### src/rtl/input_arb_pkg.sv
// input_arb_pkg: shared types and helpers for the controller input arbiter
package input_arb_pkg;

    typedef enum logic [1:0] {
        SRC_SNES = 2'd0,
        SRC_IR   = 2'd1,
        SRC_PS2  = 2'd2,
        SRC_NONE = 2'd3
    } src_e;

    typedef enum logic [1:0] {
        FIXED,
        IDLE,
        OWNED
    } arb_state_e;

    localparam int DIR_UP    = 3;
    localparam int DIR_DOWN  = 2;
    localparam int DIR_LEFT  = 1;
    localparam int DIR_RIGHT = 0;

    typedef logic [3:0] dir_t;

    // Drops both halves of any opposing pair so game logic never sees Up+Down or Left+Right
    function automatic dir_t resolve_dir(dir_t d);
        dir_t r;
        r = d;
        if (d[DIR_UP] && d[DIR_DOWN]) begin
            r[DIR_UP]   = 1'b0;
            r[DIR_DOWN] = 1'b0;
        end
        if (d[DIR_LEFT] && d[DIR_RIGHT]) begin
            r[DIR_LEFT]  = 1'b0;
            r[DIR_RIGHT] = 1'b0;
        end
        return r;
    endfunction

    // Round-robin successor over the three real sources
    function automatic src_e next_src(src_e s);
        return s == SRC_SNES ? SRC_IR : s == SRC_IR ? SRC_PS2 : SRC_SNES;
    endfunction

endpackage

### src/rtl/dir_rate_limiter.sv
// dir_rate_limiter: conflict masking and hold-repeat throttling of the owner's direction samples
module dir_rate_limiter
    import input_arb_pkg::*;
#(
    parameter int REPEAT_CYCLES = 5_000_000
) (
    input  logic       clk_i,
    input  logic       rst_ni,
    input  logic       clear_i,
    input  logic       valid_i,
    input  logic [3:0] dir_i,
    output logic [3:0] pulse_o
);

    localparam int RW = REPEAT_CYCLES > 1 ? $clog2(REPEAT_CYCLES) : 1;
    localparam logic [RW-1:0] RPT_LOAD = RW'(REPEAT_CYCLES - 1);

    dir_t          res;
    dir_t          last_q, last_d;
    dir_t          pulse_q, pulse_d;
    logic [RW-1:0] rpt_q, rpt_d;
    logic          fire;

    // A new direction fires at once; an unchanged one only once the repeat window has expired
    always_comb begin
        res     = resolve_dir(dir_i);
        fire    = valid_i && !clear_i && res != 4'd0 && (res != last_q || rpt_q == '0);
        last_d  = clear_i ? 4'd0 : valid_i ? res : last_q;
        rpt_d   = clear_i ? '0 : fire ? RPT_LOAD : rpt_q != '0 ? rpt_q - RW'(1) : '0;
        pulse_d = fire ? res : 4'd0;
    end

    // Pulse, last-emitted direction and repeat counter registers
    always_ff @(posedge clk_i or negedge rst_ni) begin
        if (!rst_ni) begin
            last_q  <= 4'd0;
            rpt_q   <= '0;
            pulse_q <= 4'd0;
        end else begin
            last_q  <= last_d;
            rpt_q   <= rpt_d;
            pulse_q <= pulse_d;
        end
    end

    assign pulse_o = pulse_q;

endmodule

### src/rtl/input_arbiter.sv
// input_arbiter: picks one controller front-end as direction owner (fixed or first-activity);
// define INPUT_ARB_ROTATE_EN to break simultaneous claims round-robin instead of SNES > IR > PS2
module input_arbiter
    import input_arb_pkg::*;
#(
    parameter int IDLE_CYCLES   = 25_000_000,
    parameter int REPEAT_CYCLES = 5_000_000
) (
    input  logic       Clock,
    input  logic       Reset_n,
    input  logic [1:0] Choice,
    input  logic [3:0] NDir,
    input  logic [3:0] IDir,
    input  logic [3:0] PDir,
    input  logic       NReadable,
    input  logic       IReadable,
    input  logic       PReadable,
    output logic       Up,
    output logic       Down,
    output logic       Left,
    output logic       Right,
    output logic [1:0] Owner
);

    localparam int IW = $clog2(IDLE_CYCLES);
    localparam logic [IW-1:0] IDLE_LOAD = IW'(IDLE_CYCLES - 1);

    arb_state_e    state_q, state_d;
    src_e          owner_q, owner_d;
    src_e          win, src;
    logic [1:0]    choice_q;
    logic [IW-1:0] idle_q, idle_d;
    logic [3:0]    act, rdy;
    logic          changed, smp_valid;
    dir_t          smp_dir, pulse;
`ifdef INPUT_ARB_ROTATE_EN
    src_e          last_q, last_d, r0, r1, r2;
`endif

    assign act = {1'b0, PReadable && PDir != 4'd0, IReadable && IDir != 4'd0, NReadable && NDir != 4'd0};
    assign rdy = {1'b0, PReadable, IReadable, NReadable};

`ifdef INPUT_ARB_ROTATE_EN
    // Search starts just after the most recent owner
    always_comb begin
        r0  = next_src(last_q);
        r1  = next_src(r0);
        r2  = next_src(r1);
        win = act[r0] ? r0 : act[r1] ? r1 : act[r2] ? r2 : SRC_NONE;
    end
`else
    // Fixed claim priority SNES > IR > PS2
    always_comb win = act[SRC_SNES] ? SRC_SNES : act[SRC_IR] ? SRC_IR : act[SRC_PS2] ? SRC_PS2 : SRC_NONE;
`endif

    assign changed   = Choice != choice_q;
    assign src       = state_q == IDLE ? win : owner_q;
    assign smp_valid = rdy[src];
    assign smp_dir   = src == SRC_SNES ? NDir : src == SRC_IR ? IDir : PDir;

    // Ownership FSM: a Choice change overrides everything, then claim, then idle timeout
    always_comb begin
        state_d = state_q;
        owner_d = owner_q;
        idle_d  = idle_q;
`ifdef INPUT_ARB_ROTATE_EN
        last_d  = last_q;
`endif
        if (changed) begin
            state_d = Choice == 2'b11 ? IDLE : FIXED;
            owner_d = src_e'(Choice);
            idle_d  = '0;
        end else if (state_q == IDLE && win != SRC_NONE) begin
            state_d = OWNED;
            owner_d = win;
            idle_d  = IDLE_LOAD;
`ifdef INPUT_ARB_ROTATE_EN
            last_d  = win;
`endif
        end else if (state_q == OWNED) begin
            if (act[owner_q]) begin
                idle_d = IDLE_LOAD;
            end else if (idle_q == '0) begin
                state_d = IDLE;
                owner_d = SRC_NONE;
            end else begin
                idle_d = idle_q - IW'(1);
            end
        end
    end

    // Arbiter state registers
    always_ff @(posedge Clock or negedge Reset_n) begin
        if (!Reset_n) begin
            state_q  <= IDLE;
            owner_q  <= SRC_NONE;
            idle_q   <= '0;
            choice_q <= 2'b11;
`ifdef INPUT_ARB_ROTATE_EN
            last_q   <= SRC_PS2;
`endif
        end else begin
            state_q  <= state_d;
            owner_q  <= owner_d;
            idle_q   <= idle_d;
            choice_q <= Choice;
`ifdef INPUT_ARB_ROTATE_EN
            last_q   <= last_d;
`endif
        end
    end

    dir_rate_limiter #(
        .REPEAT_CYCLES(REPEAT_CYCLES)
    ) u_rate (
        .clk_i  (Clock),
        .rst_ni (Reset_n),
        .clear_i(changed),
        .valid_i(smp_valid),
        .dir_i  (smp_dir),
        .pulse_o(pulse)
    );

    assign Up    = pulse[DIR_UP];
    assign Down  = pulse[DIR_DOWN];
    assign Left  = pulse[DIR_LEFT];
    assign Right = pulse[DIR_RIGHT];
    assign Owner = owner_q;

endmodule

### config.mk
export PLATFORM = ihp-sg13g2
export DESIGN_NAME = input_arbiter
export DESIGN_NICKNAME = d
export VERILOG_FILES = /design/src/rtl/input_arb_pkg.sv /design/src/rtl/dir_rate_limiter.sv /design/src/rtl/input_arbiter.sv
export SDC_FILE = /design/constraint.sdc
export NUM_CORES = 1
export LEC_CHECK = 0
export ABC_AREA = 1
export BUFFER_PORTS_ARGS = -buffer_cell sg13g2_buf_2
export CORE_MARGIN = 20
export CORE_UTILIZATION = 38
export CTS_CLUSTER_DIAMETER = 60
export CTS_CLUSTER_SIZE = 6
export DETAILED_ROUTE_END_ITERATION = 16
export PLACE_DENSITY_LB_ADDON = 0.12
export REMOVE_ABC_BUFFERS = 1
export SYNTH_ARGS = -nofsm -noshare
export SYNTH_HDL_FRONTEND = slang
export SYNTH_HIERARCHICAL = 1
export SYNTH_SLANG_ARGS = --single-unit
### constraint.sdc
create_clock -name Clock -period 2 [get_ports Clock]
set_input_delay 0.3 -clock Clock [delete_from_list [all_inputs] [get_ports Clock]]
set_output_delay 0.3 -clock Clock [all_outputs]
set_load 0.01 [all_outputs]
==> results.py, run 1 <==
metrics = {
    "sta": {
        "hold_viol": 0,
        "setup_violations": 0,
        "fin_crit_ns": 1.88,
        "fmax_ghz": 0.531,
        "relSlewSlack": 0.906,
        "skew_ns": 0.00366,
        "drv_fanout": 1,
        "slew_viol_final": 0,
        "whs_ns": 0.113,
        "rsz0062_at_grt": "yes",
        "finalCritPeriodShare": 0.942,
        "tightest_slew_ns": 0.234,
    },
    "run_status": {
        "violations": "fanout limit",
        "outcome": "finished with violations",
    },
    "clock_network": {
        "cts_tree": "built",
        "htree_levels": 4,
        "clkSlewWorstSetupHoldPaths_ns": 0.03,
        "clockBufferDepth": 2,
        "clock_latency_ns": 0.33,
        "cts_root_buffer": "buf_4",
        "cts_buffers": 17,
        "cts.sinks": 62,
    },
    "die": {
        "io_pins": 25,
        "die_area_um2": 28700,
        "num_rows": 33,
        "die_w_um": 169,
        "tap_cells": 0,
        "coreArea_um2": 16100,
        "initial_core_util": 0.395,
        "die_h_um": 169,
    },
    "synth": {
        "seq_area_frac_synth": 0.477,
        "syn_inst": 442,
        "yosysMostFrequentCell": "nand2_1",
        "ys_types": 28,
        "synthFlopType": "dfrbpq_1",
        "netlist_area_um2": 6360,
        "ys_seq_elements": 62,
        "yosysTopAreaCell": "dfrbpq_1",
        "syn_area_per_cell_um2": 14.4,
        "yosys.area.top_type_share": 0.477,
        "yosysWarnings": 4,
        "ys_top_cells_by_count": "105 x nand2_1, 62 x dfrbpq_1, 56 x inv_1, 45 x o21ai_1, 28 x nand3_1",
        "synth_area_leaders": "dfrbpq_1 48%, nand2_1 12%, o21ai_1 6.4%, inv_1 4.8%, nand3_1 4.0%",
    },
    "run": {
        "drv_cap": 0,
    },
    "drt": {
        "route.vias.total": 3034,
        "first_iter_violations": 136,
        "wl_metal4_um": 135,
        "wl_per_cell_um": 19.3,
        "wl_um": 10700,
        "drt-metal2-wl_um": 5400,
        "first_pass_iters": 4,
        "dr.max_layer_used": "Metal4",
        "dr_wl_metal3_um": 5130,
        "viasPerCell": 5.50,
        "route.detailed.drc": 0,
        "ant_nets": 0,
    },
    "finish": {
        "seq_area_um2": 3040,
        "fillers": 985,
        "multi_input_area_um2": 2910,
        "drive_above_1_share": 0.183,
        "nNetsFinal": 571,
        "insertedDiodeCount": 0,
        "area_growth_syn_to_layout_pct": 18.9,
    },
    "worst_hold_path": {
        "hold_class": "input pin to register",
        "whs_endpoint": "choice_q[1]",
        "min_path_cells": 2,
        "min_from": "Choice[1]",
    },
    "worst_setup_path": {
        "arrival_ns": 2.08,
        "cp-end-kind": "register",
        "crit_chain": "nor2_2 -> nand4_1 -> buf_2 -> nor3_2 -> nand4_1 -> nor3_2 -> nand4_1 -> nor3_2 -> nand3_1 -> nand2_2 -> buf_8 -> buf_16 -> nand2_2 -> o21ai_1",
        "path_max_fanout": 8,
        "critPathTopFamily": "simple AND/OR/NAND/NOR gates",
        "rr_endpoint": "idle_q[6]",
        "cpMaxStageDelayCell": "dfrbpq_2",
        "rr_startpoint": "idle_q[0]",
        "r2r_slack_ns": 0.12,
        "critPathRequiredTime_ns": 2.19,
        "cpPeakStageDelay_ns": 0.19,
        "crit_start": "idle_q[0]",
        "start_kind": "register",
        "crit_buf_inv": 3,
        "worst-r2r-cell-count": 14,
        "critical_path_class": "register to register",
    },
    "pwr": {
        "pwr_density_cell_nw_per_um2": 596,
        "fin_total_pwr_mw": 4.51,
        "leakage_nw": 571,
        "ir_drop_mv": 5.47,
    },
    "grt": {
        "grt_pass1_wl_um": 17900,
        "overflow": 0,
        "grt_max_degree": 17,
        "grt.total_usage": 0.0538,
        "first_global_vias": 3204,
        "antenna_found_initial": 0,
    },
    "place": {
        "place.gp.congestion": 0.533,
        "dpl.hpwl_um": 8020,
        "portBuffers": 24,
    },
}
==> cells by family (layout without fill, tap and decap cells) <==
family,count (synthesis),in the layout,share of synthesized area
xor gates and xnor gates,17,17,0.0388
buffers and inverters,64,174,0.0716
AOI/OAI and AO/OA,57,57,0.0841
DFF,62,62,0.477
and+or+nand+nor,242,242,0.328
==> flip-flops by register name (all words and copies together) (netlist names) <==
name            flops
idle_q             25
u_rate/pulse_o      4
u_rate/rpt_q       23
state_q             2
Owner               2
u_rate/last_q       4
choice_q            2
==> power by group <==
group | total (mW) | internal [mW] | switching [mW]
clock network | 0.957 | 0.604 | 0.353
registers | 2.15 | 2.03 | 0.118
logic | 1.41 | 0.650 | 0.756
total | 4.51 | 3.28 | 1.23
==> layout by cell type, fill, tap and decap left out, types with 16 or more instances in the layout <==
master | netlist | layout
buf_1 | 0 | 63
buf_2 | 2 | 27
buf_8 | 5 | 17
dfrbpq_1 | 62 | 60
inv_1 | 56 | 58
nand2_1 | 105 | 95
nand2_2 | 23 | 33
nand3_1 | 28 | 28
nor2_1 | 27 | 26
nor2b_1 | 17 | 16
o21ai_1 | 45 | 45
==> worst register-to-register path, stage delays in order, from the launching register on <==
cell and delay [ns]:
dfrbpq_2 0.19, nor2_2 0.09, nand4_1 0.12, buf_2 0.13, nor3_2 0.11, nand4_1 0.18
nor3_2 0.14, nand4_1 0.17, nor3_2 0.15, nand3_1 0.11, nand2_2 0.09, buf_8 0.11
buf_16 0.08, nand2_2 0.04, o21ai_1 0.04
==> layer usage <==
metal   vias up  track usage
Metal5        -            0
Metal4        0            0
Metal3       28       0.0967
Metal2     1326        0.121
Metal1     1680            -
==> timing repair <==
item | 4_1_cts | 5_1_grt
setup endpoints to repair | 0 | 22
gates resized for setup | 0 | 25
hold buffers | 0 | 0
setup buffers | 0 | 7
==> worst max path at each step <==
stage	to	slack, ns	depth (start not counted)
floorplan	idle_q[11]	-0.08	12
global placement	u_rate/rpt_q[13]	-0.05	21
detailed placement	u_rate/rpt_q[10]	-0.12	21
CTS	idle_q[24]	0.07	14
global route	idle_q[24]	-0.06	13
finish	idle_q[6]	0.12	14
==> metrics by stage <==
stage,util,setup TNS [ns],instance area [µm²],std cells,setup WS (ns)
6_report,0.470,0,7570,552,0.117
5_1_grt,0.470,-0.785,7570,552,-0.0577
4_1_cts,0.458,0,7380,545,0.0683
3_5_place_dp,0.433,-2.35,6980,526,-0.117
3_3_place_gp,0.433,-0.715,6980,526,-0.0500
2_1_floorplan,-,-0.832,6210,434,-0.0837
==> layout make-up <==
type	count	share of cell area
sequential	62	0.402
multi-input combinational	316	0.385
timing repair buffer	99	0.119
clock buffer	17	0.0518
inverter	56	0.0403
clock inverter	2	0.00144
Note: power is estimated with default switching activity, not from simulation.
==> run 2: changes to the inputs <==
--- a/config.mk
+++ b/config.mk
@@ -6,9 +6,11 @@
 export NUM_CORES = 1
 export LEC_CHECK = 0
 export ABC_AREA = 1
-export BUFFER_PORTS_ARGS = -buffer_cell sg13g2_buf_2
+export BUFFER_PORTS_ARGS = -buffer_cell sg13g2_buf_4
+export CAP_MARGIN = 20
 export CORE_MARGIN = 20
 export CORE_UTILIZATION = 38
+export CTS_BUF_LIST = sg13g2_buf_4 sg13g2_buf_8
 export CTS_CLUSTER_DIAMETER = 60
 export CTS_CLUSTER_SIZE = 6
 export DETAILED_ROUTE_END_ITERATION = 16
==> run 2 against run 1 <==
Effect of this change:
- the flow still finishes with violations (fanout limit)
- clock power grew 0.6%
- design area grew 2.8%
- largest power group unchanged
- first-iteration DRC count shrank 5.9%
- maximum frequency grew 2.3%
- combinational power is essentially flat
==> results.py, run 2 (same netlist as run 1, synthesis figures left out) <==
metrics = {
    "clock_network": {
        "cts_root_buffer": "buf_4",
        "cts_buffers": 17,
        "clockBufferDepth": 2,
        "hold_buffers": 0,
        "clkSlewWorstSetupHoldPaths_ns": 0.03,
        "cts_tree": "built",
        "cts.sinks": 62,
        "clock_latency_ns": 0.33,
        "htree_levels": 4,
    },
    "finish": {
        "layout_commonest_cell": "nand2_1",
        "insertedDiodeCount": 0,
        "largest_reg_flops": 25,
        "drive_above_1_share": 0.191,
        "reg_top3": "idle_q: 25 flops, u_rate/rpt_q: 23 flops",
        "seq_area_um2": 3040,
        "multi_input_area_um2": 2920,
        "fillers": 950,
        "final_cell_mix": "98 x nand2_1, 66 x buf_1, 60 x dfrbpq_1",
        "nNetsFinal": 578,
        "regMostFlops": "idle_q",
        "area_growth_syn_to_layout_pct": 22.3,
        "utilization": 0.483,
    },
    "worst_setup_path": {
        "crit_start": "idle_q[1]",
        "cpPeakStageDelay_ns": 0.20,
        "cpMaxStageDelayCell": "nand4_1",
        "critPathRequiredTime_ns": 2.20,
        "critical_path_class": "register to register",
        "arrival_ns": 2.04,
        "rr_startpoint": "idle_q[1]",
        "critPathTopFamily": "simple AND/OR/NAND/NOR gates",
        "cp-end-kind": "register",
        "crit_chain": "nor2_2 -> nand4_1 -> nor3_2 -> nand4_1 -> nor3_2 -> nand4_1 -> nor3_2 -> nand3_1 -> nand2_2 -> buf_8 -> buf_2 -> nand2_1 -> o21ai_1",
        "path_max_fanout": 6,
        "start_kind": "register",
        "crit_buf_inv": 2,
    },
    "pwr": {
        "leakage_nw": 567,
        "ir_drop_mv": 5.71,
        "pwr_density_cell_nw_per_um2": 585,
        "fin_total_pwr_mw": 4.55,
    },
    "sta": {
        "setup_violations": 0,
        "whs_ns": 0.104,
        "fmax_ghz": 0.543,
        "relSlewSlack": 0.900,
        "finalCritPeriodShare": 0.921,
        "tightest_slew_ns": 0.251,
        "fin_crit_ns": 1.84,
        "slew_viol_final": 0,
        "finalSetupTns_ns": 0,
        "hold_viol": 0,
        "skew_ns": 0.00790,
        "rsz0062_at_grt": "yes",
        "drv_fanout": 1,
    },
    "drt": {
        "dr_wl_metal3_um": 5290,
        "first_iter_violations": 128,
        "dr.max_layer_used": "Metal4",
        "wl_um": 10800,
        "ant_nets": 0,
        "drt-metal2-wl_um": 5440,
        "route.vias.total": 3098,
        "route.detailed.drc": 0,
        "viasPerCell": 5.54,
        "wl_metal4_um": 95,
        "first_pass_iters": 4,
        "wl_per_cell_um": 19.4,
    },
    "grt": {
        "grt_max_degree": 17,
        "first_global_vias": 3272,
        "grt_pass1_wl_um": 18000,
        "antenna_found_initial": 0,
        "overflow": 0,
        "grt.total_usage": 0.0540,
    },
    "die": {
        "die_w_um": 169,
        "die_h_um": 169,
        "die_area_um2": 28700,
        "tap_cells": 0,
        "io_pins": 25,
        "num_rows": 33,
        "coreArea_um2": 16100,
        "initial_core_util": 0.395,
    },
    "place": {
        "dpl.hpwl_um": 8040,
        "place.gp.congestion": 0.537,
        "portBuffers": 24,
    },
    "worst_hold_path": {
        "hold_class": "input pin to register",
        "min_from": "Choice[1]",
    },
    "run": {
        "drv_cap": 0,
    },
    "run_status": {
        "outcome": "finished with violations",
        "violations": "fanout limit",
    },
}
==> run 2: cell count changes in the layout (fill, tap and decap cells not counted), moves of 2 or more <==
| cell | previous run | this run |
|---|---|---|
| buf_4 | 7 | 27 |
| buf_8 | 17 | 22 |
| buf_2 | 27 | 7 |
| nand2_2 | 33 | 30 |
| nor2_1 | 26 | 24 |
| nand2_1 | 95 | 98 |
| buf_1 | 63 | 66 |
| nor2_2 | 3 | 5 |
==> run 2: final timing paths <==
path | to | slack (ns) | cells after the start
max in group asynchronous | idle_q[17] | 1.28 | 3
setup reg to reg | idle_q[2] | 0.16 | 13
setup / recovery | idle_q[2] | 0.16 | 13
hold / removal | choice_q[1] | 0.10 | 2
min in group asynchronous | u_rate/rpt_q[16] | 0.19 | 1
hold reg to reg | idle_q[2] | 0.29 | 2
==> run 2: repair_timing <==
item	CTS	global route
setup buffers	0	11
gates resized for setup	0	28
setup endpoints to repair	0	40
==> run 2: layer usage <==
metal | vias to the layer above | global-route usage
Metal4 | 0 | 0
Metal1 | 1703 | -
Metal5 | - | 0
Metal2 | 1372 | 0.124
Metal3 | 23 | 0.0953
==> run 2: cell type report <==
cell class,count,area share
clock buffer,17,0.0504
clock inverter,2,0.00140
inverter,56,0.0392
multi-input combinational,316,0.376
sequential,62,0.391
timing repair buffer,106,0.142
==> run 2: power by group <==
part           internal [mW]  switching (mW)
clock                  0.604           0.359
sequential              2.03           0.117
combinational          0.679           0.762
total                   3.31            1.24
==> run 2: metrics by stage <==
stage	setup slack [ns]	cells	instance area, µm²
floorplan	-0.0837	434	6210
global placement	-0.0701	529	7150
detailed placement	-0.132	529	7150
CTS	0.144	548	7560
global route	-0.0183	559	7780
finish	0.159	559	7780
